Note: the PDK is modified. The flow below ran on ASAP7 with modified .lib files, in which the cells' delays, pin capacitances and power were randomly rescaled. The results are therefore not those of the original ASAP7. The other PDK files (.lef, .gds, wire RC) are unchanged.

$ cat src/rtl/semaforo_driver_pkg.sv
// Shared types for the signal-head lamp driver: aspect states and {r,y,g} lamp vectors.
package semaforo_driver_pkg;

    typedef enum logic [2:0] {
        ST_RED    = 3'd0,
        ST_GREEN  = 3'd1,
        ST_YELLOW = 3'd2,
        ST_BLINK  = 3'd3,
        ST_FLASH  = 3'd4
    } state_t;

    typedef struct packed {
        logic r;
        logic y;
        logic g;
    } lamp_t;

    localparam lamp_t LAMP_RED    = lamp_t'(3'b100);
    localparam lamp_t LAMP_YELLOW = lamp_t'(3'b010);
    localparam lamp_t LAMP_GREEN  = lamp_t'(3'b001);
    localparam lamp_t LAMP_OFF    = lamp_t'(3'b000);

    // Pedestrian clearance: only the green lamp is ever lit.
    function automatic lamp_t blink_lamp(input logic green_on);
        lamp_t l;
        l   = LAMP_OFF;
        l.g = green_on;
        return l;
    endfunction

endpackage

$ cat src/rtl/semaforo_driver_if.sv
// Handshake between the intersection sequencing FSM (master) and one lamp driver (slave).
interface semaforo_driver_if;
    logic enable_general;
    logic change;
    logic load;
    logic set_value;
    logic lamp_red;
    logic lamp_yellow;
    logic lamp_green;
    logic red_check;
    logic busy;

    modport master (
        output enable_general, change, load, set_value,
        input  lamp_red, lamp_yellow, lamp_green, red_check, busy
    );

    modport slave (
        input  enable_general, change, load, set_value,
        output lamp_red, lamp_yellow, lamp_green, red_check, busy
    );
endinterface

$ cat src/rtl/semaforo_driver_blink_timer.sv
// Half-period timer: counts HALF_CYCLES clocks and flags the last one with a one-cycle tick.
module blink_timer #(
    parameter int unsigned HALF_CYCLES = 2500
) (
    input  logic CLK,
    input  logic reset_general,
    input  logic clr,
    input  logic en,
    output logic tick_c
);
    localparam int unsigned CNT_W = (HALF_CYCLES > 1) ? $clog2(HALF_CYCLES) : 1;

    logic [CNT_W-1:0] cnt_q;

    assign tick_c = en && !clr && (cnt_q == CNT_W'(HALF_CYCLES - 1));

    always_ff @(posedge CLK) begin
        if (reset_general) begin
            cnt_q <= '0;
        end else if (clr) begin
            cnt_q <= '0;
        end else if (en) begin
            cnt_q <= tick_c ? '0 : cnt_q + CNT_W'(1);
        end
    end
endmodule

$ cat src/rtl/semaforo_driver.sv
// Lamp driver for one vehicle or pedestrian signal head.
// Optional SEMAFORO_FLASH_EN: out-of-service flashing instead of steady red.
module semaforo_driver
    import semaforo_driver_pkg::*;
#(
    parameter int unsigned PEATON            = 0,
    parameter int unsigned BLINK_HALF_CYCLES = 2500,
    parameter int unsigned BLINK_PHASES      = 6
) (
    input  logic               CLK,
    input  logic               reset_general,
    semaforo_driver_if.slave   bus
);
    localparam int unsigned PH_W = $clog2(BLINK_PHASES + 1);

    state_t          state_q, state_n;
    logic [PH_W-1:0] phase_q, phase_n;
    logic            change_q, change_n;
    lamp_t           lamp_q, lamp_n;
    logic            red_check_q, busy_q;
    logic            adv_c, tmr_clr_c, tmr_en_c, tick_c;
`ifdef SEMAFORO_FLASH_EN
    logic            flash_q, flash_n;
`endif

    assign adv_c = bus.change && !change_q;

    // Timer control kept apart from next-state logic so tick_c never feeds back into itself.
    always_comb begin
        tmr_en_c  = 1'b1;
        tmr_clr_c = (state_q != ST_BLINK);
        if (!bus.enable_general) begin
`ifdef SEMAFORO_FLASH_EN
            tmr_clr_c = (state_q != ST_FLASH);
`else
            tmr_en_c  = 1'b0;
            tmr_clr_c = 1'b0;
`endif
        end else if (bus.load) begin
            tmr_clr_c = 1'b1;
        end
    end

    blink_timer #(
        .HALF_CYCLES (BLINK_HALF_CYCLES)
    ) u_blink_timer (
        .CLK           (CLK),
        .reset_general (reset_general),
        .clr           (tmr_clr_c),
        .en            (tmr_en_c),
        .tick_c        (tick_c)
    );

    // Next state and next lamp image; outputs are registered from these.
    always_comb begin
        state_n  = state_q;
        phase_n  = phase_q;
        change_n = bus.change;
        lamp_n   = LAMP_RED;
`ifdef SEMAFORO_FLASH_EN
        flash_n  = flash_q;
`endif

        if (!bus.enable_general) begin
`ifdef SEMAFORO_FLASH_EN
            state_n = ST_FLASH;
            phase_n = '0;
            flash_n = (state_q != ST_FLASH) ? 1'b1 : (flash_q ^ tick_c);
`else
            change_n = change_q;
`endif
        end else if (bus.load) begin
            state_n = bus.set_value ? ST_RED : ST_GREEN;
            phase_n = '0;
        end else begin
            case (state_q)
                ST_RED:    if (adv_c) state_n = ST_GREEN;
                ST_GREEN: begin
                    if (adv_c) begin
                        state_n = (PEATON != 0) ? ST_BLINK : ST_YELLOW;
                        phase_n = '0;
                    end
                end
                ST_YELLOW: if (adv_c) state_n = ST_RED;
                ST_BLINK: begin
                    if (tick_c) begin
                        if (phase_q == PH_W'(BLINK_PHASES - 1)) begin
                            state_n = ST_RED;
                            phase_n = '0;
                        end else begin
                            phase_n = phase_q + PH_W'(1);
                        end
                    end
                end
                default: begin
                    state_n = ST_RED;
                    phase_n = '0;
                end
            endcase
        end

        case (state_n)
            ST_RED:    lamp_n = LAMP_RED;
            ST_GREEN:  lamp_n = LAMP_GREEN;
            ST_YELLOW: lamp_n = (PEATON != 0) ? LAMP_OFF : LAMP_YELLOW;
            ST_BLINK:  lamp_n = blink_lamp(phase_n[0]);
`ifdef SEMAFORO_FLASH_EN
            ST_FLASH: begin
                lamp_n   = LAMP_OFF;
                lamp_n.y = (PEATON == 0) && flash_n;
            end
`endif
            default:   lamp_n = LAMP_RED;
        endcase

`ifndef SEMAFORO_FLASH_EN
        if (!bus.enable_general) lamp_n = LAMP_RED;
`endif
    end

    always_ff @(posedge CLK) begin
        if (reset_general) begin
            state_q     <= ST_RED;
            phase_q     <= '0;
            change_q    <= 1'b0;
            lamp_q      <= LAMP_RED;
            red_check_q <= 1'b1;
            busy_q      <= 1'b0;
`ifdef SEMAFORO_FLASH_EN
            flash_q     <= 1'b0;
`endif
        end else begin
            state_q     <= state_n;
            phase_q     <= phase_n;
            change_q    <= change_n;
            lamp_q      <= lamp_n;
            red_check_q <= (state_n == ST_RED) && bus.enable_general;
            busy_q      <= (state_n == ST_BLINK);
`ifdef SEMAFORO_FLASH_EN
            flash_q     <= flash_n;
`endif
        end
    end

    assign bus.lamp_red    = lamp_q.r;
    assign bus.lamp_yellow = lamp_q.y;
    assign bus.lamp_green  = lamp_q.g;
    assign bus.red_check   = red_check_q;
    assign bus.busy        = busy_q;

endmodule

$ cat src/flat_wrapper.sv
// flat-port wrapper written by rule: the top's interface ports become plain ports
module semaforo_driver_flat import semaforo_driver_pkg::*;
#(
    parameter int unsigned PEATON            = 0,
    parameter int unsigned BLINK_HALF_CYCLES = 2500,
    parameter int unsigned BLINK_PHASES      = 6
)
  (CLK, reset_general, bus_enable_general, bus_change, bus_load, bus_set_value, bus_lamp_red, bus_lamp_yellow, bus_lamp_green, bus_red_check, bus_busy);
  semaforo_driver_if bus_i ();
  input  logic CLK;
  input  logic reset_general;
  input wire logic [$bits(bus_i.enable_general)-1:0] bus_enable_general;
  input wire logic [$bits(bus_i.change)-1:0] bus_change;
  input wire logic [$bits(bus_i.load)-1:0] bus_load;
  input wire logic [$bits(bus_i.set_value)-1:0] bus_set_value;
  output wire logic [$bits(bus_i.lamp_red)-1:0] bus_lamp_red;
  output wire logic [$bits(bus_i.lamp_yellow)-1:0] bus_lamp_yellow;
  output wire logic [$bits(bus_i.lamp_green)-1:0] bus_lamp_green;
  output wire logic [$bits(bus_i.red_check)-1:0] bus_red_check;
  output wire logic [$bits(bus_i.busy)-1:0] bus_busy;
  assign bus_i.enable_general = bus_enable_general;
  assign bus_i.change = bus_change;
  assign bus_i.load = bus_load;
  assign bus_i.set_value = bus_set_value;
  assign bus_lamp_red = bus_i.lamp_red;
  assign bus_lamp_yellow = bus_i.lamp_yellow;
  assign bus_lamp_green = bus_i.lamp_green;
  assign bus_red_check = bus_i.red_check;
  assign bus_busy = bus_i.busy;
  semaforo_driver #(.PEATON(PEATON), .BLINK_HALF_CYCLES(BLINK_HALF_CYCLES), .BLINK_PHASES(BLINK_PHASES)) u_core (.CLK(CLK), .reset_general(reset_general), .bus(bus_i));
endmodule
$ cat config.mk
export PLATFORM = asap7
export DESIGN_NAME = semaforo_driver_flat
export DESIGN_NICKNAME = d
export VERILOG_FILES = /design/src/rtl/semaforo_driver_pkg.sv /design/src/rtl/semaforo_driver_if.sv /design/src/rtl/semaforo_driver_blink_timer.sv /design/src/rtl/semaforo_driver.sv /design/src/flat_wrapper.sv
export SDC_FILE = /design/constraint.sdc
export NUM_CORES = 1
export LEC_CHECK = 0
export BUFFER_PORTS_ARGS = -buffer_cell BUFx2_ASAP7_75t_R
export CORE_ASPECT_RATIO = 0.5
export CORE_UTILIZATION = 24
export CORNER = WC
export CTS_BUF_LIST = BUFx4_ASAP7_75t_R BUFx8_ASAP7_75t_R
export DETAILED_ROUTE_END_ITERATION = 8
export PLACE_DENSITY_LB_ADDON = 0.05
export RECOVER_POWER = 50
export SYNTH_ARGS = -nofsm -noshare
export SYNTH_HDL_FRONTEND = slang
export SYNTH_HIERARCHICAL = 1
export SYNTH_MINIMUM_KEEP_SIZE = 0
export SYNTH_SLANG_ARGS = --single-unit
export TNS_END_PERCENT = 20
export WC_NLDM_LIB_FILES = /design/modified/asap7sc7p5t_AO_RVT_SS_nldm_211120.lib /design/modified/asap7sc7p5t_INVBUF_RVT_SS_nldm_220122.lib /design/modified/asap7sc7p5t_OA_RVT_SS_nldm_211120.lib /design/modified/asap7sc7p5t_SIMPLE_RVT_SS_nldm_211120.lib /design/modified/asap7sc7p5t_SEQ_RVT_SS_nldm_220123.lib
$ cat constraint.sdc
# times in ps, capacitances in fF
create_clock -name CLK -period 850 [get_ports CLK]
set_input_delay 170 -clock CLK [delete_from_list [all_inputs] [get_ports CLK]]
set_output_delay 170 -clock CLK [all_outputs]
set_load 2 [all_outputs]
$ cat asap7_excerpts/config.mk
# Excerpt of asap7/config.mk
# The design's config.mk overrides what is set with ?=.
export DONT_USE_CELLS          = *x1p*_ASAP7* *xp*_ASAP7*
export DONT_USE_CELLS          += SDF* ICG*
export IO_PLACER_H             ?= M4
export IO_PLACER_V             ?= M5
export PLACE_DENSITY ?= 0.60
export MIN_ROUTING_LAYER       ?= M2
export MIN_CLK_ROUTING_LAYER   ?= M4
export MAX_ROUTING_LAYER       ?= M7
$ cat asap7_excerpts/tech.lef
# Excerpt of asap7/lef/asap7_tech_1x_201209.lef
LAYER M2
  TYPE ROUTING ;
  DIRECTION HORIZONTAL ;
  WIDTH 0.018 ;
  PITCH 0.045 0.036 ;
END M2
LAYER M3
  TYPE ROUTING ;
  DIRECTION VERTICAL ;
  PITCH 0.036 ;
  WIDTH 0.018 ;
END M3
LAYER M4
  TYPE ROUTING ;
  DIRECTION HORIZONTAL ;
  PITCH 0.048 ;
  WIDTH 0.024 ;
END M4
LAYER M5
  TYPE ROUTING ;
  DIRECTION VERTICAL ;
  PITCH 0.048 ;
  WIDTH 0.024 ;
END M5
LAYER M6
  TYPE ROUTING ;
  DIRECTION HORIZONTAL ;
  PITCH 0.064 ;
  WIDTH 0.032 ;
END M6
LAYER M7
  TYPE ROUTING ;
  DIRECTION VERTICAL ;
  PITCH 0.064 ;
  WIDTH 0.032 ;
  TYPE ROUTING ;
  DIRECTION VERTICAL ;
END M7
# Excerpt of asap7/lef/asap7sc7p5t_28_R_1x_220121a.lef
SITE asap7sc7p5t
  CLASS CORE ;
  SIZE 0.054 BY 0.270 ;
END asap7sc7p5t
$ cat asap7_excerpts/setRC.tcl
# Excerpt of asap7/setRC.tcl
# kohm/um and fF/um, for estimates until the routed wires are extracted.
set_layer_rc -layer M2 -resistance 4.62311E-02 -capacitance 1.84542E-01
set_layer_rc -layer M3 -resistance 3.63251E-02 -capacitance 1.53955E-01
set_layer_rc -layer M4 -resistance 2.03083E-02 -capacitance 1.89434E-01
set_layer_rc -layer M5 -resistance 1.93005E-02 -capacitance 1.71593E-01
set_layer_rc -layer M6 -resistance 1.18619E-02 -capacitance 1.76146E-01
set_layer_rc -layer M7 -resistance 1.25311E-02 -capacitance 1.47030E-01
set_wire_rc -signal -resistance 3.23151E-02 -capacitance 1.73323E-01
set_wire_rc -clock -resistance 5.13971E-02 -capacitance 1.44549E-01
$ cat asap7_excerpts/modified/cells.lib
/* modified .lib: these are not the original PDK's values */
/* Excerpt of the modified library that the flow read. It holds, for a selection of cell families,
   the type with the most total area after synthesis of run 1. Some cells of the worst setup path
   after synthesis of run 1 are included. Some of that path's arcs have their delay table, with only
   the index points near the path's slews and loads. Of an arc's conditions, only those that set its
   delay on the path are kept. The other tables are samples, cut to their first index points. Units
   and nominal conditions, the same in each file, are given once. Everything else is left out. */
/* /design/modified/asap7sc7p5t_AO_RVT_SS_nldm_211120.lib (modified) */
library (asap7sc7p5t_AO_RVT_SS_nldm_211120) {
  delay_model : table_lookup;
  capacitive_load_unit (1,ff);
  leakage_power_unit : "1pW";
  time_unit : "1ps";
  voltage_unit : "1V";
  input_threshold_pct_fall : 50;
  input_threshold_pct_rise : 50;
  nom_voltage : 0.63;
  output_threshold_pct_fall : 50;
  output_threshold_pct_rise : 50;
  slew_lower_threshold_pct_fall : 10;
  slew_lower_threshold_pct_rise : 10;
  slew_upper_threshold_pct_fall : 90;
  slew_upper_threshold_pct_rise : 90;
  lu_table_template (delay_template_7x7_x1) {
    variable_1 : input_net_transition;
    variable_2 : total_output_net_capacitance;
  }
  cell (AO21x1_ASAP7_75t_R) {
    area : 0.08748;
    leakage_power () {
      value : 765.874;
    }
    pin (Y) {
      direction : output;
      function : "(A1 * A2) + (B)";
      max_capacitance : 46.08;
    }
    pin (A1) {
      direction : input;
      capacitance : 0.581392;
    }
    pin (A2) {
      direction : input;
      capacitance : 0.596925;
    }
    pin (B) {
      direction : input;
      capacitance : 0.597929;
    }
  }
  cell (AO221x1_ASAP7_75t_R) {
    area : 0.1458;
    pin (Y) {
      direction : output;
      function : "(A1 * A2) + (B1 * B2) + (C)";
      max_capacitance : 46.08;
      timing () {
        related_pin : "B2";
        timing_sense : positive_unate;
        timing_type : combinational;
        when : "(A1 * !A2 * B1 * !C)";
        cell_rise (delay_template_7x7_x1) {
          index_1 ("10, 20, 40, 80");
          index_2 ("0.72, 1.44, 2.88");
          values ( \
            "40.4981, 47.379, 59.3388", \
            "43.359, 50.2269, 62.2052", \
            "49.1389, 56.0149, 67.9929", \
            "58.662, 65.7581, 78.0094" \
          );
        }
      }
    }
    pin (A1) {
      direction : input;
      capacitance : 0.493985;
    }
    pin (A2) {
      direction : input;
      capacitance : 0.457275;
    }
    pin (B1) {
      direction : input;
      capacitance : 0.546531;
    }
    pin (B2) {
      direction : input;
      capacitance : 0.509699;
    }
    pin (C) {
      direction : input;
      capacitance : 0.506121;
    }
  }
}
/* /design/modified/asap7sc7p5t_INVBUF_RVT_SS_nldm_220122.lib (modified) */
library (asap7sc7p5t_INVBUF_RVT_SS_nldm_211120) {
  lu_table_template (delay_template_7x7_x1) {
    variable_1 : input_net_transition;
    variable_2 : total_output_net_capacitance;
  }
  power_lut_template (power_template_7x7_x1) {
    variable_1 : input_transition_time;
    variable_2 : total_output_net_capacitance;
  }
  cell (BUFx2_ASAP7_75t_R) {
    area : 0.0729;
    leakage_power () {
      value : 1206.98;
    }
    pin (Y) {
      direction : output;
      function : "A";
      max_capacitance : 92.16;
      timing () {
        related_pin : "A";
        timing_sense : positive_unate;
        timing_type : combinational;
        cell_rise (delay_template_7x7_x1) {
          index_1 ("10, 20");
          index_2 ("1.44, 2.88");
          values ( \
            "31.8281, 38.267", \
            "36.1754, 42.5562" \
          );
        }
      }
    }
    pin (A) {
      direction : input;
      capacitance : 0.7091;
    }
  }
  cell (INVx1_ASAP7_75t_R) {
    area : 0.04374;
    leakage_power () {
      value : 268.72;
    }
    pin (Y) {
      direction : output;
      function : "!A";
      max_capacitance : 46.08;
      timing () {
        related_pin : "A";
        timing_sense : negative_unate;
        timing_type : combinational;
        cell_rise (delay_template_7x7_x1) {
          index_1 ("10, 20");
          index_2 ("2.88, 5.76");
          values ( \
            "23.122, 39.6905", \
            "26.384, 42.9331" \
          );
        }
      }
      internal_power () {
        related_pin : "A";
        rise_power (power_template_7x7_x1) {
          index_1 ("5, 10, 20");
          index_2 ("0.72, 1.44");
          values ( \
            "0.0968372, 0.0983321", \
            "0.094069, 0.0961998", \
            "0.0908971, 0.0923703" \
          );
        }
      }
    }
    pin (A) {
      direction : input;
      capacitance : 0.729245;
    }
  }
}
/* /design/modified/asap7sc7p5t_OA_RVT_SS_nldm_211120.lib (modified) */
library (asap7sc7p5t_OA_RVT_SS_nldm_211120) {
  lu_table_template (delay_template_7x7_x1) {
    variable_1 : input_net_transition;
    variable_2 : total_output_net_capacitance;
  }
  cell (OA211x2_ASAP7_75t_R) {
    area : 0.11664;
    pin (Y) {
      direction : output;
      function : "(A1 * B * C) + (A2 * B * C)";
      max_capacitance : 92.16;
      timing () {
        related_pin : "A1";
        timing_sense : positive_unate;
        timing_type : combinational;
        cell_rise (delay_template_7x7_x1) {
          index_1 ("10, 20, 40");
          index_2 ("1.44, 2.88, 5.76");
          values ( \
            "29.4161, 34.2974, 42.4984", \
            "31.637, 36.5327, 44.7193", \
            "36.4035, 41.2472, 49.4292" \
          );
        }
      }
    }
    pin (A1) {
      direction : input;
      capacitance : 0.461568;
    }
    pin (A2) {
      direction : input;
      capacitance : 0.491031;
    }
    pin (B) {
      direction : input;
      capacitance : 0.372241;
    }
    pin (C) {
      direction : input;
      capacitance : 0.382659;
    }
  }
  cell (OAI21x1_ASAP7_75t_R) {
    area : 0.11664;
    leakage_power () {
      value : 1145.53;
    }
    pin (Y) {
      direction : output;
      function : "(!A1 * !A2) + (!B)";
      max_capacitance : 46.08;
    }
    pin (A1) {
      direction : input;
      capacitance : 1.0488;
    }
    pin (A2) {
      direction : input;
      capacitance : 0.891854;
    }
    pin (B) {
      direction : input;
      capacitance : 1.19091;
    }
  }
}
/* /design/modified/asap7sc7p5t_SIMPLE_RVT_SS_nldm_211120.lib (modified) */
library (asap7sc7p5t_SIMPLE_RVT_SS_nldm_211120) {
  lu_table_template (delay_template_7x7_x1) {
    variable_1 : input_net_transition;
    variable_2 : total_output_net_capacitance;
  }
  power_lut_template (power_template_7x7_x1) {
    variable_1 : input_transition_time;
    variable_2 : total_output_net_capacitance;
  }
  cell (AND2x2_ASAP7_75t_R) {
    area : 0.08748;
    leakage_power () {
      value : 925.969;
    }
    pin (Y) {
      direction : output;
      function : "(A * B)";
      max_capacitance : 92.16;
      timing () {
        related_pin : "B";
        timing_sense : positive_unate;
        timing_type : combinational;
        cell_rise (delay_template_7x7_x1) {
          index_1 ("40, 80, 160");
          index_2 ("1.44, 2.88");
          values ( \
            "45.0277, 51.5176", \
            "55.6239, 62.3054", \
            "70.1916, 77.1431" \
          );
        }
      }
      internal_power () {
        related_pin : "B";
        rise_power (power_template_7x7_x1) {
          index_1 ("5, 10, 20");
          index_2 ("1.44, 2.88");
          values ( \
            "0.0874742, 0.0912857", \
            "0.0864045, 0.0899634", \
            "0.0841674, 0.0874635" \
          );
        }
      }
    }
    pin (A) {
      direction : input;
      capacitance : 0.56832;
    }
    pin (B) {
      direction : input;
      capacitance : 0.622793;
    }
  }
  cell (NAND2x1_ASAP7_75t_R) {
    area : 0.08748;
    leakage_power () {
      value : 397.761;
    }
    pin (Y) {
      direction : output;
      function : "(!A) + (!B)";
      max_capacitance : 46.08;
      timing () {
        related_pin : "A";
        timing_sense : negative_unate;
        timing_type : combinational;
        cell_rise (delay_template_7x7_x1) {
          index_1 ("5, 10");
          index_2 ("0.72, 1.44, 2.88");
          values ( \
            "10.8693, 14.3158, 21.0635", \
            "12.0632, 15.5393, 22.315" \
          );
        }
      }
    }
    pin (A) {
      direction : input;
      capacitance : 1.22087;
    }
    pin (B) {
      direction : input;
      capacitance : 1.22027;
    }
  }
  cell (NOR2x1_ASAP7_75t_R) {
    area : 0.08748;
    leakage_power () {
      value : 784.467;
    }
    pin (Y) {
      direction : output;
      function : "(!A * !B)";
      max_capacitance : 46.08;
      timing () {
        related_pin : "A";
        timing_sense : negative_unate;
        timing_type : combinational;
        cell_rise (delay_template_7x7_x1) {
          index_1 ("5, 10");
          index_2 ("0.72, 1.44");
          values ( \
            "10.1796, 13.5742", \
            "11.3711, 14.7908" \
          );
        }
      }
    }
    pin (A) {
      direction : input;
      capacitance : 1.06243;
    }
    pin (B) {
      direction : input;
      capacitance : 1.07989;
    }
  }
  cell (OR3x1_ASAP7_75t_R) {
    area : 0.08748;
    leakage_power () {
      value : 456.661;
    }
    pin (Y) {
      direction : output;
      function : "(A) + (B) + (C)";
      max_capacitance : 46.08;
      timing () {
        related_pin : "B";
        timing_sense : positive_unate;
        timing_type : combinational;
        cell_fall (delay_template_7x7_x1) {
          index_1 ("5, 10");
          index_2 ("1.44, 2.88");
          values ( \
            "43.13, 51.2552", \
            "44.1288, 52.25" \
          );
        }
      }
    }
    pin (A) {
      direction : input;
      capacitance : 0.565654;
    }
    pin (B) {
      direction : input;
      capacitance : 0.52623;
    }
    pin (C) {
      direction : input;
      capacitance : 0.526767;
    }
  }
  cell (XNOR2x2_ASAP7_75t_R) {
    area : 0.16038;
    leakage_power () {
      value : 1443.18;
    }
    pin (Y) {
      direction : output;
      function : "(A * B) + (!A * !B)";
      max_capacitance : 92.16;
      timing () {
        related_pin : "A";
        timing_sense : positive_unate;
        timing_type : combinational;
        when : "B";
        cell_rise (delay_template_7x7_x1) {
          index_1 ("5, 10");
          index_2 ("1.44, 2.88, 5.76");
          values ( \
            "33.8372, 40.0819, 50.8716", \
            "35.2415, 41.4883, 52.2791" \
          );
        }
      }
    }
    pin (A) {
      direction : input;
      capacitance : 0.857081;
    }
    pin (B) {
      direction : input;
      capacitance : 0.815851;
    }
  }
}
/* /design/modified/asap7sc7p5t_SEQ_RVT_SS_nldm_220123.lib (modified) */
library (asap7sc7p5t_SEQ_RVT_SS_nldm_220123) {
  lu_table_template (delay_template_7x7) {
    variable_1 : input_net_transition;
    variable_2 : total_output_net_capacitance;
  }
  power_lut_template (passive_power_template_7x1) {
    variable_1 : input_transition_time;
  }
  cell (DFFHQNx1_ASAP7_75t_R) {
    area : 0.2916;
    leakage_power () {
      value : 1290.78;
    }
    pin (QN) {
      direction : output;
      function : "IQN";
      max_capacitance : 46.08;
      timing () {
        related_pin : "CLK";
        timing_sense : non_unate;
        timing_type : rising_edge;
        cell_rise (delay_template_7x7) {
          index_1 ("5, 10");
          index_2 ("0.72, 1.44");
          values ( \
            "48.2255, 53.5743", \
            "49.4903, 54.8355" \
          );
        }
      }
    }
    pin (CLK) {
      direction : input;
      capacitance : 0.589562;
      internal_power () {
        when : "(!D * !QN)";
        fall_power (passive_power_template_7x1) {
          index_1 ("5, 10");
          values ( \
            "0.379094, 0.377327" \
          );
        }
      }
    }
    pin (D) {
      direction : input;
      capacitance : 0.692638;
    }
    ff (IQN,IQNN) {
      clocked_on : "CLK";
      next_state : "!D";
    }
  }
}
# results with the modified .lib
# == After elaboration in Yosys (flattened, before gate mapping) ==
# Cells that the tools add are included.
# totals
inputBits,6
register_bits,24
wordCells,57
out_inout_bits,5
# classes
eq_ne,12
n_bitwise,1
reduce_logical,12
mux,20
add_sub_neg,2
# ops
op,count
$mux 3,11
$pmux 3 s3,2
$add 12x1->12 const B,1
$eq 12x12->1 const B,1
$eq 3x2->1 const B,4
$mux 12,1
$pmux 3 s4,1
$eq 3x1->1 const B,2
$logic_not 3->1,2
$ne 3x2->1 const B,2
$reduce_or 2->1,3
$mux 1,5
$logic_and 1x1->1,4
$reduce_and 4->1,1
$add 3x1->3 const B,1
$eq 3x3->1 const B,1
$ne 3x3->1 const B,1
$logic_not 1->1,2
$ne 2x1->1 const B,1
$not 1->1,1

# == Longest topological paths before layout ==
# Gate-level depths: netlist of run 1.
# logic_depth
ltp_word,12
ltp_mapped,12
depth_no_buf,11

# == Modules after synthesis ==
# Netlist of run 1, hierarchy kept.
# by_module_without_submodules
module,cells_each,n_inst,area_per_inst_um2,seq_area_each_um2
semaforo_driver,79,1,9.871,3.499
blink_timer,74,1,9.594,3.499

# == Worst setup path before layout of run 1 ==
# OpenSTA, ideal clock, no wires.
# synth_timing
path_type,input port to flip-flop
start,input bus_load
end,register u_core.lamp_q (netlist bit u_core/bus.lamp_green)
n_path_buf,1
required_ps,830.0
setup_slack_ps,214.9
cell_stages,11
arrival_time_ps,615.1
cell_sequence,OR3x1 -> AND2x2 -> OR4x1 -> OR3x1 -> INVx1 -> AND2x2 -> AO211x2 -> AND2x4 -> AO221x1 -> OA211x2 -> BUFx2
# synth_between
elab_chain_len,11
# synth_rtl
item,line,text
from (decl),flat_wrapper.sv:14,input wire logic [$bits(bus_i.load)-1:0] bus_load;
$mux 1 (*),semaforo_driver.sv:39,end else if (bus.load) begin
$mux 1 (*),semaforo_driver.sv:32,if (!bus.enable_general) begin
named net u_core.tmr_clr_c,semaforo_driver.sv:21,"logic adv_c, tmr_clr_c, tmr_en_c, tick_c;"
$logic_not 1->1 (*),semaforo_driver_blink_timer.sv:15,assign tick_c = en && !clr && (cnt_q == CNT_W'(HALF_CYCLES - 1));
$logic_and 1x1->1 (*) (2 in a row),semaforo_driver_blink_timer.sv:15,
named net u_core.tick_c,semaforo_driver.sv:21,
$mux 3,semaforo_driver.sv:86,if (tick_c) begin
$pmux 3 s4,semaforo_driver.sv:76,case (state_q)
$mux 3,semaforo_driver.sv:72,end else if (bus.load) begin
$mux 3,semaforo_driver.sv:64,if (!bus.enable_general) begin
$eq 3x2->1 / $eq 3x1->1 (equally long branches),semaforo_driver.sv:102,case (state_n)
$pmux 3 s3 (*),semaforo_driver.sv:102,
to (signal assigned),semaforo_driver.sv:136,lamp_q <= lamp_n;
to (decl),semaforo_driver.sv:19,"lamp_t lamp_q, lamp_n;"
# Mark *: on every way through the listed nets, which the timed path passes. The rest lies on a longest branch. The select of a mux whose other input is x is not followed.
# A chain may end at the register's enable or synchronous reset.

# == Worst setup path after layout of run 1 ==
# layout_timing
start,register u_core.state_q[1]
end,register u_core.state_q[1]
# layout_between
elab_chain_len,10
# layout_rtl
item,line,text
from (decl),semaforo_driver.sv:16,"state_t state_q, state_n;"
from (signal assigned),semaforo_driver.sv:133,state_q <= state_n;
$ne 3x2->1,semaforo_driver.sv:31,tmr_clr_c = (state_q != ST_BLINK);
$mux 1,semaforo_driver.sv:39,
$mux 1,semaforo_driver.sv:32,
named net u_core.tmr_clr_c,semaforo_driver.sv:21,
$logic_not 1->1,semaforo_driver_blink_timer.sv:15,
$logic_and 1x1->1 (2 in a row),semaforo_driver_blink_timer.sv:15,
named net u_core.tick_c,semaforo_driver.sv:21,
$mux 3,semaforo_driver.sv:86,
$pmux 3 s4,semaforo_driver.sv:76,
$mux 3,semaforo_driver.sv:72,
$mux 3,semaforo_driver.sv:64,
# The timed path passes the listed nets, and every way through them passes these cells.

# == Use of the excerpt's cells after synthesis of run 1 ==
# synth_cell_usage
cell,count,area_um2
DFFHQNx1,24,6.998
INVx1,25,1.094
AND2x2,10,0.875
AO21x1,9,0.787
OR3x1,9,0.787
NAND2x1,7,0.612
OAI21x1,4,0.467
NOR2x1,5,0.437
XNOR2x2,2,0.321
OA211x2,2,0.233
AO221x1,1,0.146
BUFx2,2,0.146
types not in the excerpt (23),53,6.561
all cells,153,19.464

# == Cell delays on the worst setup path before layout of run 1 ==
# OpenSTA, ideal clock, no wires.
# synth_path_start
path_type,input port to flip-flop
port_arrival_ps,170.0
# synth_arcs
cell,pins,edge_in_out,in_slew_ps,load_fF,arc_delay_ps,out_arrival_ps
OR3x1,B to Y,fall to fall,0.0,1.77,44.0,214.0
AND2x2,B to Y,fall to fall,26.4,1.60,42.0,256.0
OR4x1,D to Y,fall to fall,18.8,1.40,58.9,315.0
OR3x1,A to Y,fall to fall,26.7,0.73,40.6,355.6
INVx1,A to Y,fall to rise,17.1,2.97,26.0,381.5
AND2x2,B to Y,rise to rise,41.6,0.89,43.0,424.5
AO211x2,A2 to Y,rise to rise,17.8,1.76,50.0,474.5
AND2x4,B to Y,rise to rise,27.0,3.13,39.5,514.0
AO221x1,B2 to Y,rise to rise,22.0,0.46,41.5,555.5
OA211x2,A1 to Y,rise to rise,21.7,0.71,29.6,585.0
BUFx2,A to Y,rise to rise,13.6,0.69,30.1,615.1
# synth_capture
arrival_time_ps,615.1
required_ps,830.0
setup_slack_ps,214.9

# results with the modified .lib
==> results.toml, run 1 <==
[critical_path]
rrSetupSlack_ps = 237
critPathKind = "reg -> reg"
crit_chain = "OR2x2, OR3x1, AND2x2, OR4x1, OR3x1, INVx1, AND2x2, AO211x2, AND2x4, AOI221x1, AND2x2"
cp-start-kind = "flop"
slowest_delay_ps = 85
cpLargestDelayFamily = "simple AND/OR/NAND/NOR gates"
r2r_cells = 11
r2r_end = "u_core/state_q[1]"
cp-end-kind = "flop"
path_common_cell = "AND2x2"
path_max_fanout = 7
rr_startpoint = "u_core/state_q[1]"
timing.critical_path.arrival_ps = 719
critPathBufInv = 1
cp_slowest_cell = "DFFHQNx1"
critPathRequiredTime_ps = 956

[detailed_routing]
wl_m4_um = 12
m2_length_um = 167
drc = 0
wl_per_cell_um = 1.68
drtPass1Iterations = 5
wl_m3_um = 164
via_per_inst = 5.95
ant_nets = 0
drt_iter0_markers = 18
wl_um = 355
dr_total_vias = 1256

[place]
place.gp.congestion = 0.465
place_ws_ps = 132
hpwl_um = 272
io_buffer_count = 10

[sta]
fmax_mhz = 1630
rsz0062_at_grt = "false"
drv_slew = 0
final-hold-violation-count = 0
tightest_slew_ps = 118
fin_crit_ps = 613
holdWs_ps = 73.5
skew_ps = 6.03
setup_violations = 0
layout_setup_ws_ps = 237
timing.final.crit_share_pct = 72.2
slew_headroom_pct = 63.0
setup-tns-final_ps = 0

[flow_run]
cap_violations = 0

[layout]
syn_to_final_growth_pct = 12.1
n_fill_cell = 377
drive_above_1_share_pct = 32.1
final_util_pct = 27.7
layout.nets = 172
diodes = 0

[floorplanning]
die_h_um = 8.37
start_util_pct = 24.7
fp.dieW_um = 14.7
ios = 11
core-area_um2 = 78.8
die_area_um2 = 123
std_cell_rows = 23

[clock_network]
post-cts-setup-buffers = 0
cts_hold_buf = 0
cts_resized = 0
cts_max_path_buffers = 2
cts_buffers = 3
cts_max_level = 1
path_clk_slew_ps = 56
cts_root_buf = "BUFx4"
clock_latency_ps = 102
cts_sinks = 24
cts_tree = "done"

[worst_hold_path]
hold_path_end = "u_core/phase_q[2]"
whs_path_depth = 1
holdCritStartpoint = "u_core/phase_q[2]"
hold_path.class = "reg -> reg"

[logic_synthesis]
synth-seq-cells = 24
ys_types = 35
synth_ff_type = "DFFHQNx1"
synth-async-reset-ratio_pct = 0
synth_cells = 153
syn_nets = 159
synth_area_um2 = 19.5
syn_area_per_cell_um2 = 0.127
seq_area_frac_synth_pct = 36.0
yosysWarnings = 34

[global_route]
grt_pass1_vias = 1243
grt_usage_pct = 3.96
grt_pass1_wl_um = 592
grt_start_max_net_pins = 14
overflow = 0

[pwr]
peakVddDrop_uv = 654
p_leak_nw = 114
p_per_area_nw_per_um2 = 2200
p_total_mw = 0.0480

[status]
status = "complete, no violations"
==> cells in the mapped netlist, types with 2 or more instances <==
cell type | instances | area, µm²
AND2x2 | 10 | 0.875
AND3x1 | 7 | 0.612
AND3x2 | 3 | 0.306
AND4x1 | 4 | 0.408
AO21x1 | 9 | 0.787
AO31x2 | 2 | 0.467
AOI21x1 | 3 | 0.350
AOI221x1 | 2 | 0.408
BUFx2 | 2 | 0.146
DFFHQNx1 | 24 | 7.00
INVx1 | 25 | 1.09
INVx2 | 2 | 0.117
NAND2x1 | 7 | 0.612
NOR2x1 | 5 | 0.437
OA211x2 | 2 | 0.233
OA21x2 | 4 | 0.408
OA31x2 | 2 | 0.437
OAI21x1 | 4 | 0.467
OR2x2 | 6 | 0.525
OR3x1 | 9 | 0.787
OR4x1 | 5 | 0.510
OR4x2 | 2 | 0.233
XNOR2x2 | 2 | 0.321
==> sequential cells by signal, summed over array words and instances, names as in the netlist <==
register / flops
u_core/state_q: 3
u_core/change_q: 1
u_core/bus.lamp_green: 1
u_core/bus.lamp_yellow: 1
u_core/bus.busy: 1
u_core/phase_q: 3
u_core/u_blink_timer/cnt_q: 12
u_core/bus.lamp_red: 1
u_core/bus.red_check: 1
==> placed cells by master, fill, tap and decap left out <==
cell,netlist,final
AND2x2,10,10
AND2x4,1,1
AND3x1,7,7
AND3x2,3,3
AND4x1,4,4
AND4x2,1,1
AND5x1,1,1
AND5x2,1,1
AO211x2,1,1
AO21x1,9,9
AO221x1,1,1
AO31x2,2,2
AOI211x1,1,1
AOI21x1,3,3
AOI221x1,2,2
BUFx2,2,10
BUFx4,0,3
BUFx8,0,1
DFFHQNx1,24,24
INVx1,25,27
INVx2,2,1
NAND2x1,7,7
NAND3x1,1,1
NOR2x1,5,5
NOR3x1,1,1
OA211x2,2,2
OA21x2,4,4
OA31x2,2,2
OAI21x1,4,4
OR2x2,6,6
OR3x1,9,9
OR4x1,5,5
OR4x2,2,2
OR5x2,1,1
XNOR2x1,1,1
XNOR2x2,2,2
==> where the power goes <==
group / internal, mW / leakage, nW / switching, mW
sequential: 0.0225 / 25.8 / 0.000579
combinational: 0.00224 / 82.8 / 0.00357
clock: 0.00886 / 5.28 / 0.0101
total: 0.0336 / 114 / 0.0143
==> area by class of cell <==
class | count | area, µm² | share of cell area, %
Multi-Input combinational cell | 99 | 11.0 | 50.6
Sequential cell | 24 | 7.00 | 32.1
Tap cell | 46 | 1.34 | 6.15
Inverter | 28 | 1.24 | 5.68
Timing Repair Buffer | 10 | 0.729 | 3.34
Clock buffer | 4 | 0.481 | 2.20
==> worst max-delay path by stage <==
stage                            startpoint               endpoint  slack (ps)  cells past startpoint
after floorplan                    bus_load  u_core/bus.lamp_green         215                     11
after global placement             bus_load      u_core/state_q[1]         137                     11
after detailed placement           bus_load      u_core/state_q[1]         132                     11
after CTS                 u_core/state_q[1]      u_core/state_q[1]         237                     11
after global routing      u_core/state_q[1]      u_core/state_q[1]         215                     11
final                     u_core/state_q[1]      u_core/state_q[1]         237                     11
==> metal layers <==
metal  track usage (%)  up-vias  share of wire [%]
M4                1.63       11                3.4
M6                   0        0                  0
M1                   -      550                  -
M3                7.15       21                 46
M2                9.44      674                 47
M5                1.17        0                3.1
M7                   0        -                  0
==> logic make-up after synthesis <==
family	after synthesis	share of synthesized area [%]
xor gates and xnor gates	3	2.55
AOI/OAI and AO/OA	31	21.1
DFF	24	36.0
buffers and inverters	30	7.34
and+or+nand+nor	65	33.0
==> per-stage QoR <==
| stage | std cells | cell area [µm²] |
|---|---|---|
| final | 211 | 21.8 |
| after global routing | 211 | 21.8 |
| after CTS | 211 | 21.9 |
| after detailed placement | 207 | 21.4 |
| after global placement | 207 | 21.4 |
| after floorplan | 153 | 19.5 |
(Power assumes the default switching activity.)
==> run 2, diff against run 1 <==
- clock period: 850 -> 560 ps (I/O delays scaled with it)
# results with the modified .lib
==> results.toml, run 2 (synthesis results as in run 1) <==
[status]
status = "complete, no violations"

[critical_path]
r2r_cells = 11
rrSetupSlack_ps = 7
cp-start-kind = "flop"
cp-end-kind = "flop"
r2r_end = "u_core/state_q[1]"
critPathKind = "reg -> reg"
rr_startpoint = "u_core/state_q[0]"
timing.critical_path.arrival_ps = 663
critPathRequiredTime_ps = 670
path_max_fanout = 4

[layout]
regMostFlops = "u_core/u_blink_timer/cnt_q"
drive_above_1_share_pct = 38.1
reg.largest.list = "u_core/u_blink_timer/cnt_q (12), u_core/phase_q (3), u_core/state_q (3)"
diodes = 0
final_cell_mix = "INVx1 (24), DFFHQNx1 (24), BUFx2 (21)"
syn_to_final_growth_pct = 16.0
final_util_pct = 28.7
fin_cells = 222
layout.nets = 183
largest_reg_flops = 12
stdcell_area_um2 = 22.6

[sta]
setup_violations = 0
rsz0062_at_grt = "true"
final-hold-violation-count = 0
slew_headroom_pct = 64.5
fmax_mhz = 1810
skew_ps = 8.26
timing.final.crit_share_pct = 98.8
setup-tns-final_ps = 0
fin_crit_ps = 553
drv_slew = 0
tightest_slew_ps = 114

[worst_hold_path]
hold_path_end = "u_core/change_q"
hold_path.class = "in -> reg"
holdCritStartpoint = "bus_change"
whs_path_depth = 2

[floorplanning]
start_util_pct = 24.7
die_h_um = 8.37
core-area_um2 = 78.8
die_area_um2 = 123
fp.dieW_um = 14.7
std_cell_rows = 23
ios = 11

[clock_network]
cts_hold_buf = 0
cts_tree = "done"
path_clk_slew_ps = 61
cts_buffers = 3
cts_max_level = 1
cts_root_buf = "BUFx4"
cts_max_path_buffers = 2
clock_latency_ps = 104
cts_sinks = 24

[flow_run]
cap_violations = 0

[global_route]
overflow = 0
grt_usage_pct = 4.20
grt_pass1_vias = 1287
grt_start_max_net_pins = 15
grt_pass1_wl_um = 632

[detailed_routing]
via_per_inst = 5.91
drtPass1Iterations = 2
ant_nets = 0
m2_length_um = 170
dr_total_vias = 1311
wl_um = 383
drt_iter0_markers = 14
wl_m4_um = 27
drc = 0
wl_per_cell_um = 1.73
wl_m3_um = 180

[pwr]
pwr-share-clk_pct = 36.2
p_comb_share_pct = 14.4
p_per_area_nw_per_um2 = 3130
p_leak_nw = 122
power_switching_mw = 0.0233
peakVddDrop_uv = 1270
p_seq_share_pct = 49.4
p_sw_share_pct = 32.9
internal-power_mw = 0.0472

[place]
place.gp.congestion = 0.485
io_buffer_count = 10
dp.cells = 216
place_area_um2 = 22.1
hpwl_um = 293
run 2: worst max-delay path: stages, from the launching register on:
cell and delay, ps:
DFFHQNx1 68, OR2x2 40, OR3x1 50, AND2x2 44, OR4x1 52, OR3x1 46, INVx2 14, AND2x2 33
AO211x2 51, AND2x4 40, AOI221x1 54, AND2x2 64
run 2: area by class of cell:
class	count	area (µm²)
clock buffers	3	0.306
clock inverters	1	0.0729
well taps	46	1.34
inverters	28	1.30
flip-flops and latches	24	7.00
fillers	369	56.2
repair buffers	21	1.53
multi-input cells	99	11.0
run 2: power by group through the flow:
| stage | Clock (mW) | Combinational (mW) | Sequential (mW) |
|---|---|---|---|
| 6_report | 0.0256 | 0.0102 | 0.0349 |
| 5_1_grt | 0.0277 | 0.0108 | 0.0349 |
| 4_1_cts | 0.0266 | 0.0101 | 0.0349 |
| 3_5_place_dp | 0 | 0.0101 | 0.0363 |
| 3_3_place_gp | 0 | 0.0103 | 0.0363 |
| 2_1_floorplan | 0 | 0.00674 | 0.0364 |
run 2: per-stage QoR:
| step | setup slack, ps | total power, mW | hold WS (ps) |
|---|---|---|---|
| after floorplan | -6.29 | 0.0431 | 68.9 |
| after global placement | -37.6 | 0.0466 | 73.6 |
| after detailed placement | -41.7 | 0.0464 | 72.5 |
| after CTS | 3.91 | 0.0716 | 53.0 |
| after global routing | -7.16 | 0.0734 | 51.1 |
| final | 6.99 | 0.0706 | 57.2 |
run 2: what timing repair did:
| action | in CTS | in global routing |
|---|---|---|
| setup endpoints to repair | 0 | 2 |
| gates resized for setup | 0 | 0 |
| setup buffers | 0 | 2 |
run 2: per-layer routing:
| layer | track usage, % | up-vias | share of wire [%] |
|---|---|---|---|
| M1 | - | 572 | - |
| M2 | 9.31 | 690 | 44 |
| M3 | 8.26 | 44 | 47 |
| M4 | 2.18 | 5 | 7.0 |
| M5 | 0.675 | 0 | 1.3 |
| M6 | 0 | 0 | 0 |
| M7 | 0 | - | 0 |
run 2: worst max path at each step:
stage                      startpoint                    end
finish              u_core/state_q[0]      u_core/state_q[1]
global route        u_core/state_q[0]      u_core/state_q[1]
CTS                 u_core/state_q[0]      u_core/state_q[1]
detailed placement           bus_load      u_core/state_q[1]
global placement             bus_load      u_core/state_q[1]
floorplan           u_core/state_q[1]  u_core/bus.lamp_green
==> run 3, diff against run 2 <==
- CELL_PAD_IN_SITES_DETAIL_PLACEMENT: unset -> 0
- CELL_PAD_IN_SITES_GLOBAL_PLACEMENT: unset -> 1
# results with the modified .lib
==> results.toml, run 3 (synthesis results as in run 1) <==
[clock_network]
cts_hold_buf = 0
path_clk_slew_ps = 62
post-cts-setup-buffers = 0
cts_buffers = 3
cts_tree = "done"
cts_max_path_buffers = 2
cts_max_level = 1
clock_latency_ps = 105
cts_sinks = 24
cts_resized = 0
cts_root_buf = "BUFx4"

[sta]
final-hold-violation-count = 0
setup-tns-final_ps = 0
tightest_slew_ps = 117
drv_slew = 0
slew_headroom_pct = 63.5
holdWs_ps = 57.2
fmax_mhz = 1800
fin_crit_ps = 555
skew_ps = 8.79
timing.final.crit_share_pct = 99.2
setup_violations = 0
rsz0062_at_grt = "true"

[layout]
multi_input_area_um2 = 11.0
drive_above_1_share_pct = 38.1
reg.largest.list = "u_core/u_blink_timer/cnt_q (12), u_core/phase_q (3), u_core/state_q (3)"
ff_latch_area_um2 = 7.00
syn_to_final_growth_pct = 16.0
largest_reg_flops = 12
fin_cells = 222
diodes = 0
final_cell_mix = "INVx1 (24), DFFHQNx1 (24), BUFx2 (21)"
regMostFlops = "u_core/u_blink_timer/cnt_q"
n_fill_cell = 376
layout.nets = 183

[floorplanning]
die_h_um = 8.37
die_area_um2 = 123
start_util_pct = 24.7
std_cell_rows = 23
core-area_um2 = 78.8
fp.dieW_um = 14.7
ios = 11

[status]
status = "complete, no violations"

[critical_path]
cp-end-kind = "flop"
cp-start-kind = "flop"
path_max_fanout = 4
rrSetupSlack_ps = 5
timing.critical_path.arrival_ps = 667
critPathRequiredTime_ps = 671
critPathKind = "reg -> reg"

[worst_hold_path]
hold_path.class = "in -> reg"

[global_route]
grt_usage_pct = 4.25
grt_pass1_wl_um = 633
grt_start_max_net_pins = 15
grt_pass1_vias = 1316
overflow = 0

[pwr]
peakVddDrop_uv = 1160
p_leak_nw = 122
power_switching_mw = 0.0234
internal-power_mw = 0.0472
p_comb_share_pct = 14.4
pwr-share-clk_pct = 36.2
p_per_area_nw_per_um2 = 3130
p_seq_share_pct = 49.4
p_sw_share_pct = 33.0
p_total_mw = 0.0707

[place]
dp.cells = 216
io_buffer_count = 10
hpwl_um = 300
place.gp.congestion = 0.483

[detailed_routing]
dr_total_vias = 1359
drtPass1Iterations = 2
m2_length_um = 179
ant_nets = 0
drt_iter0_markers = 10
wl_um = 390
wl_m3_um = 180
via_per_inst = 6.12
top_layer = "M5"
wl_per_cell_um = 1.76
wl_m4_um = 23
drc = 0

[flow_run]
cap_violations = 0
-- run 3: cell counts in the layout (fill, tap and decap cells not counted) --
No cell type changed its count.
-- run 3: metal layers --
metal / global-route usage, % / up-vias
M1: - / 571
M2: 9.46 / 745
M3: 8.36 / 38
M4: 2.12 / 5
M5: 0.746 / 0
M6: 0 / 0
M7: 0 / -
-- run 3: area by class of cell --
cell class	instances	area share, %
clock inverters	1	0.323
well taps	46	5.94
repair buffers	21	6.78
flip-flops and latches	24	31.0
clock buffers	3	1.36
multi-input cells	99	48.9
inverters	28	5.75
-- run 3: per-stage QoR --
stage | util [%] | setup WS (ps) | area (µm²)
3_5_place_dp | 28.0 | -43.6 | 22.1
2_1_floorplan | - | -6.29 | 19.5
3_3_place_gp | 28.0 | -37.5 | 22.1
5_1_grt | 28.7 | -12.5 | 22.6
4_1_cts | 28.5 | 2.20 | 22.4
6_report | 28.7 | 4.72 | 22.6
-- run 3: power groups by stage --
stage	clock [mW]	combinational [mW]	sequential (mW)
after floorplan	0	0.00674	0.0364
after global placement	0	0.0102	0.0363
after detailed placement	0	0.0101	0.0363
after CTS	0.0266	0.0101	0.0349
after global routing	0.0275	0.0108	0.0350
final	0.0256	0.0102	0.0349
-- run 3: path summary, 6_finish.rpt --
check,start,end,depth (start not counted)
worst max-delay path,u_core/state_q[1],u_core/state_q[1],11
worst min-delay path,bus_change,u_core/change_q,2
worst max register to register,u_core/state_q[1],u_core/state_q[1],11
worst min register to register,u_core/phase_q[2],u_core/phase_q[2],1
-- run 3: worst max-delay path, cell delays in order, from the launching register on --
cell,delay (ps)
DFFHQNx1,69
OR2x2,41
OR3x1,50
AND2x2,45
OR4x1,52
OR3x1,46
INVx2,14
AND2x2,34
AO211x2,51
AND2x4,40
AOI221x1,53
AND2x2,64
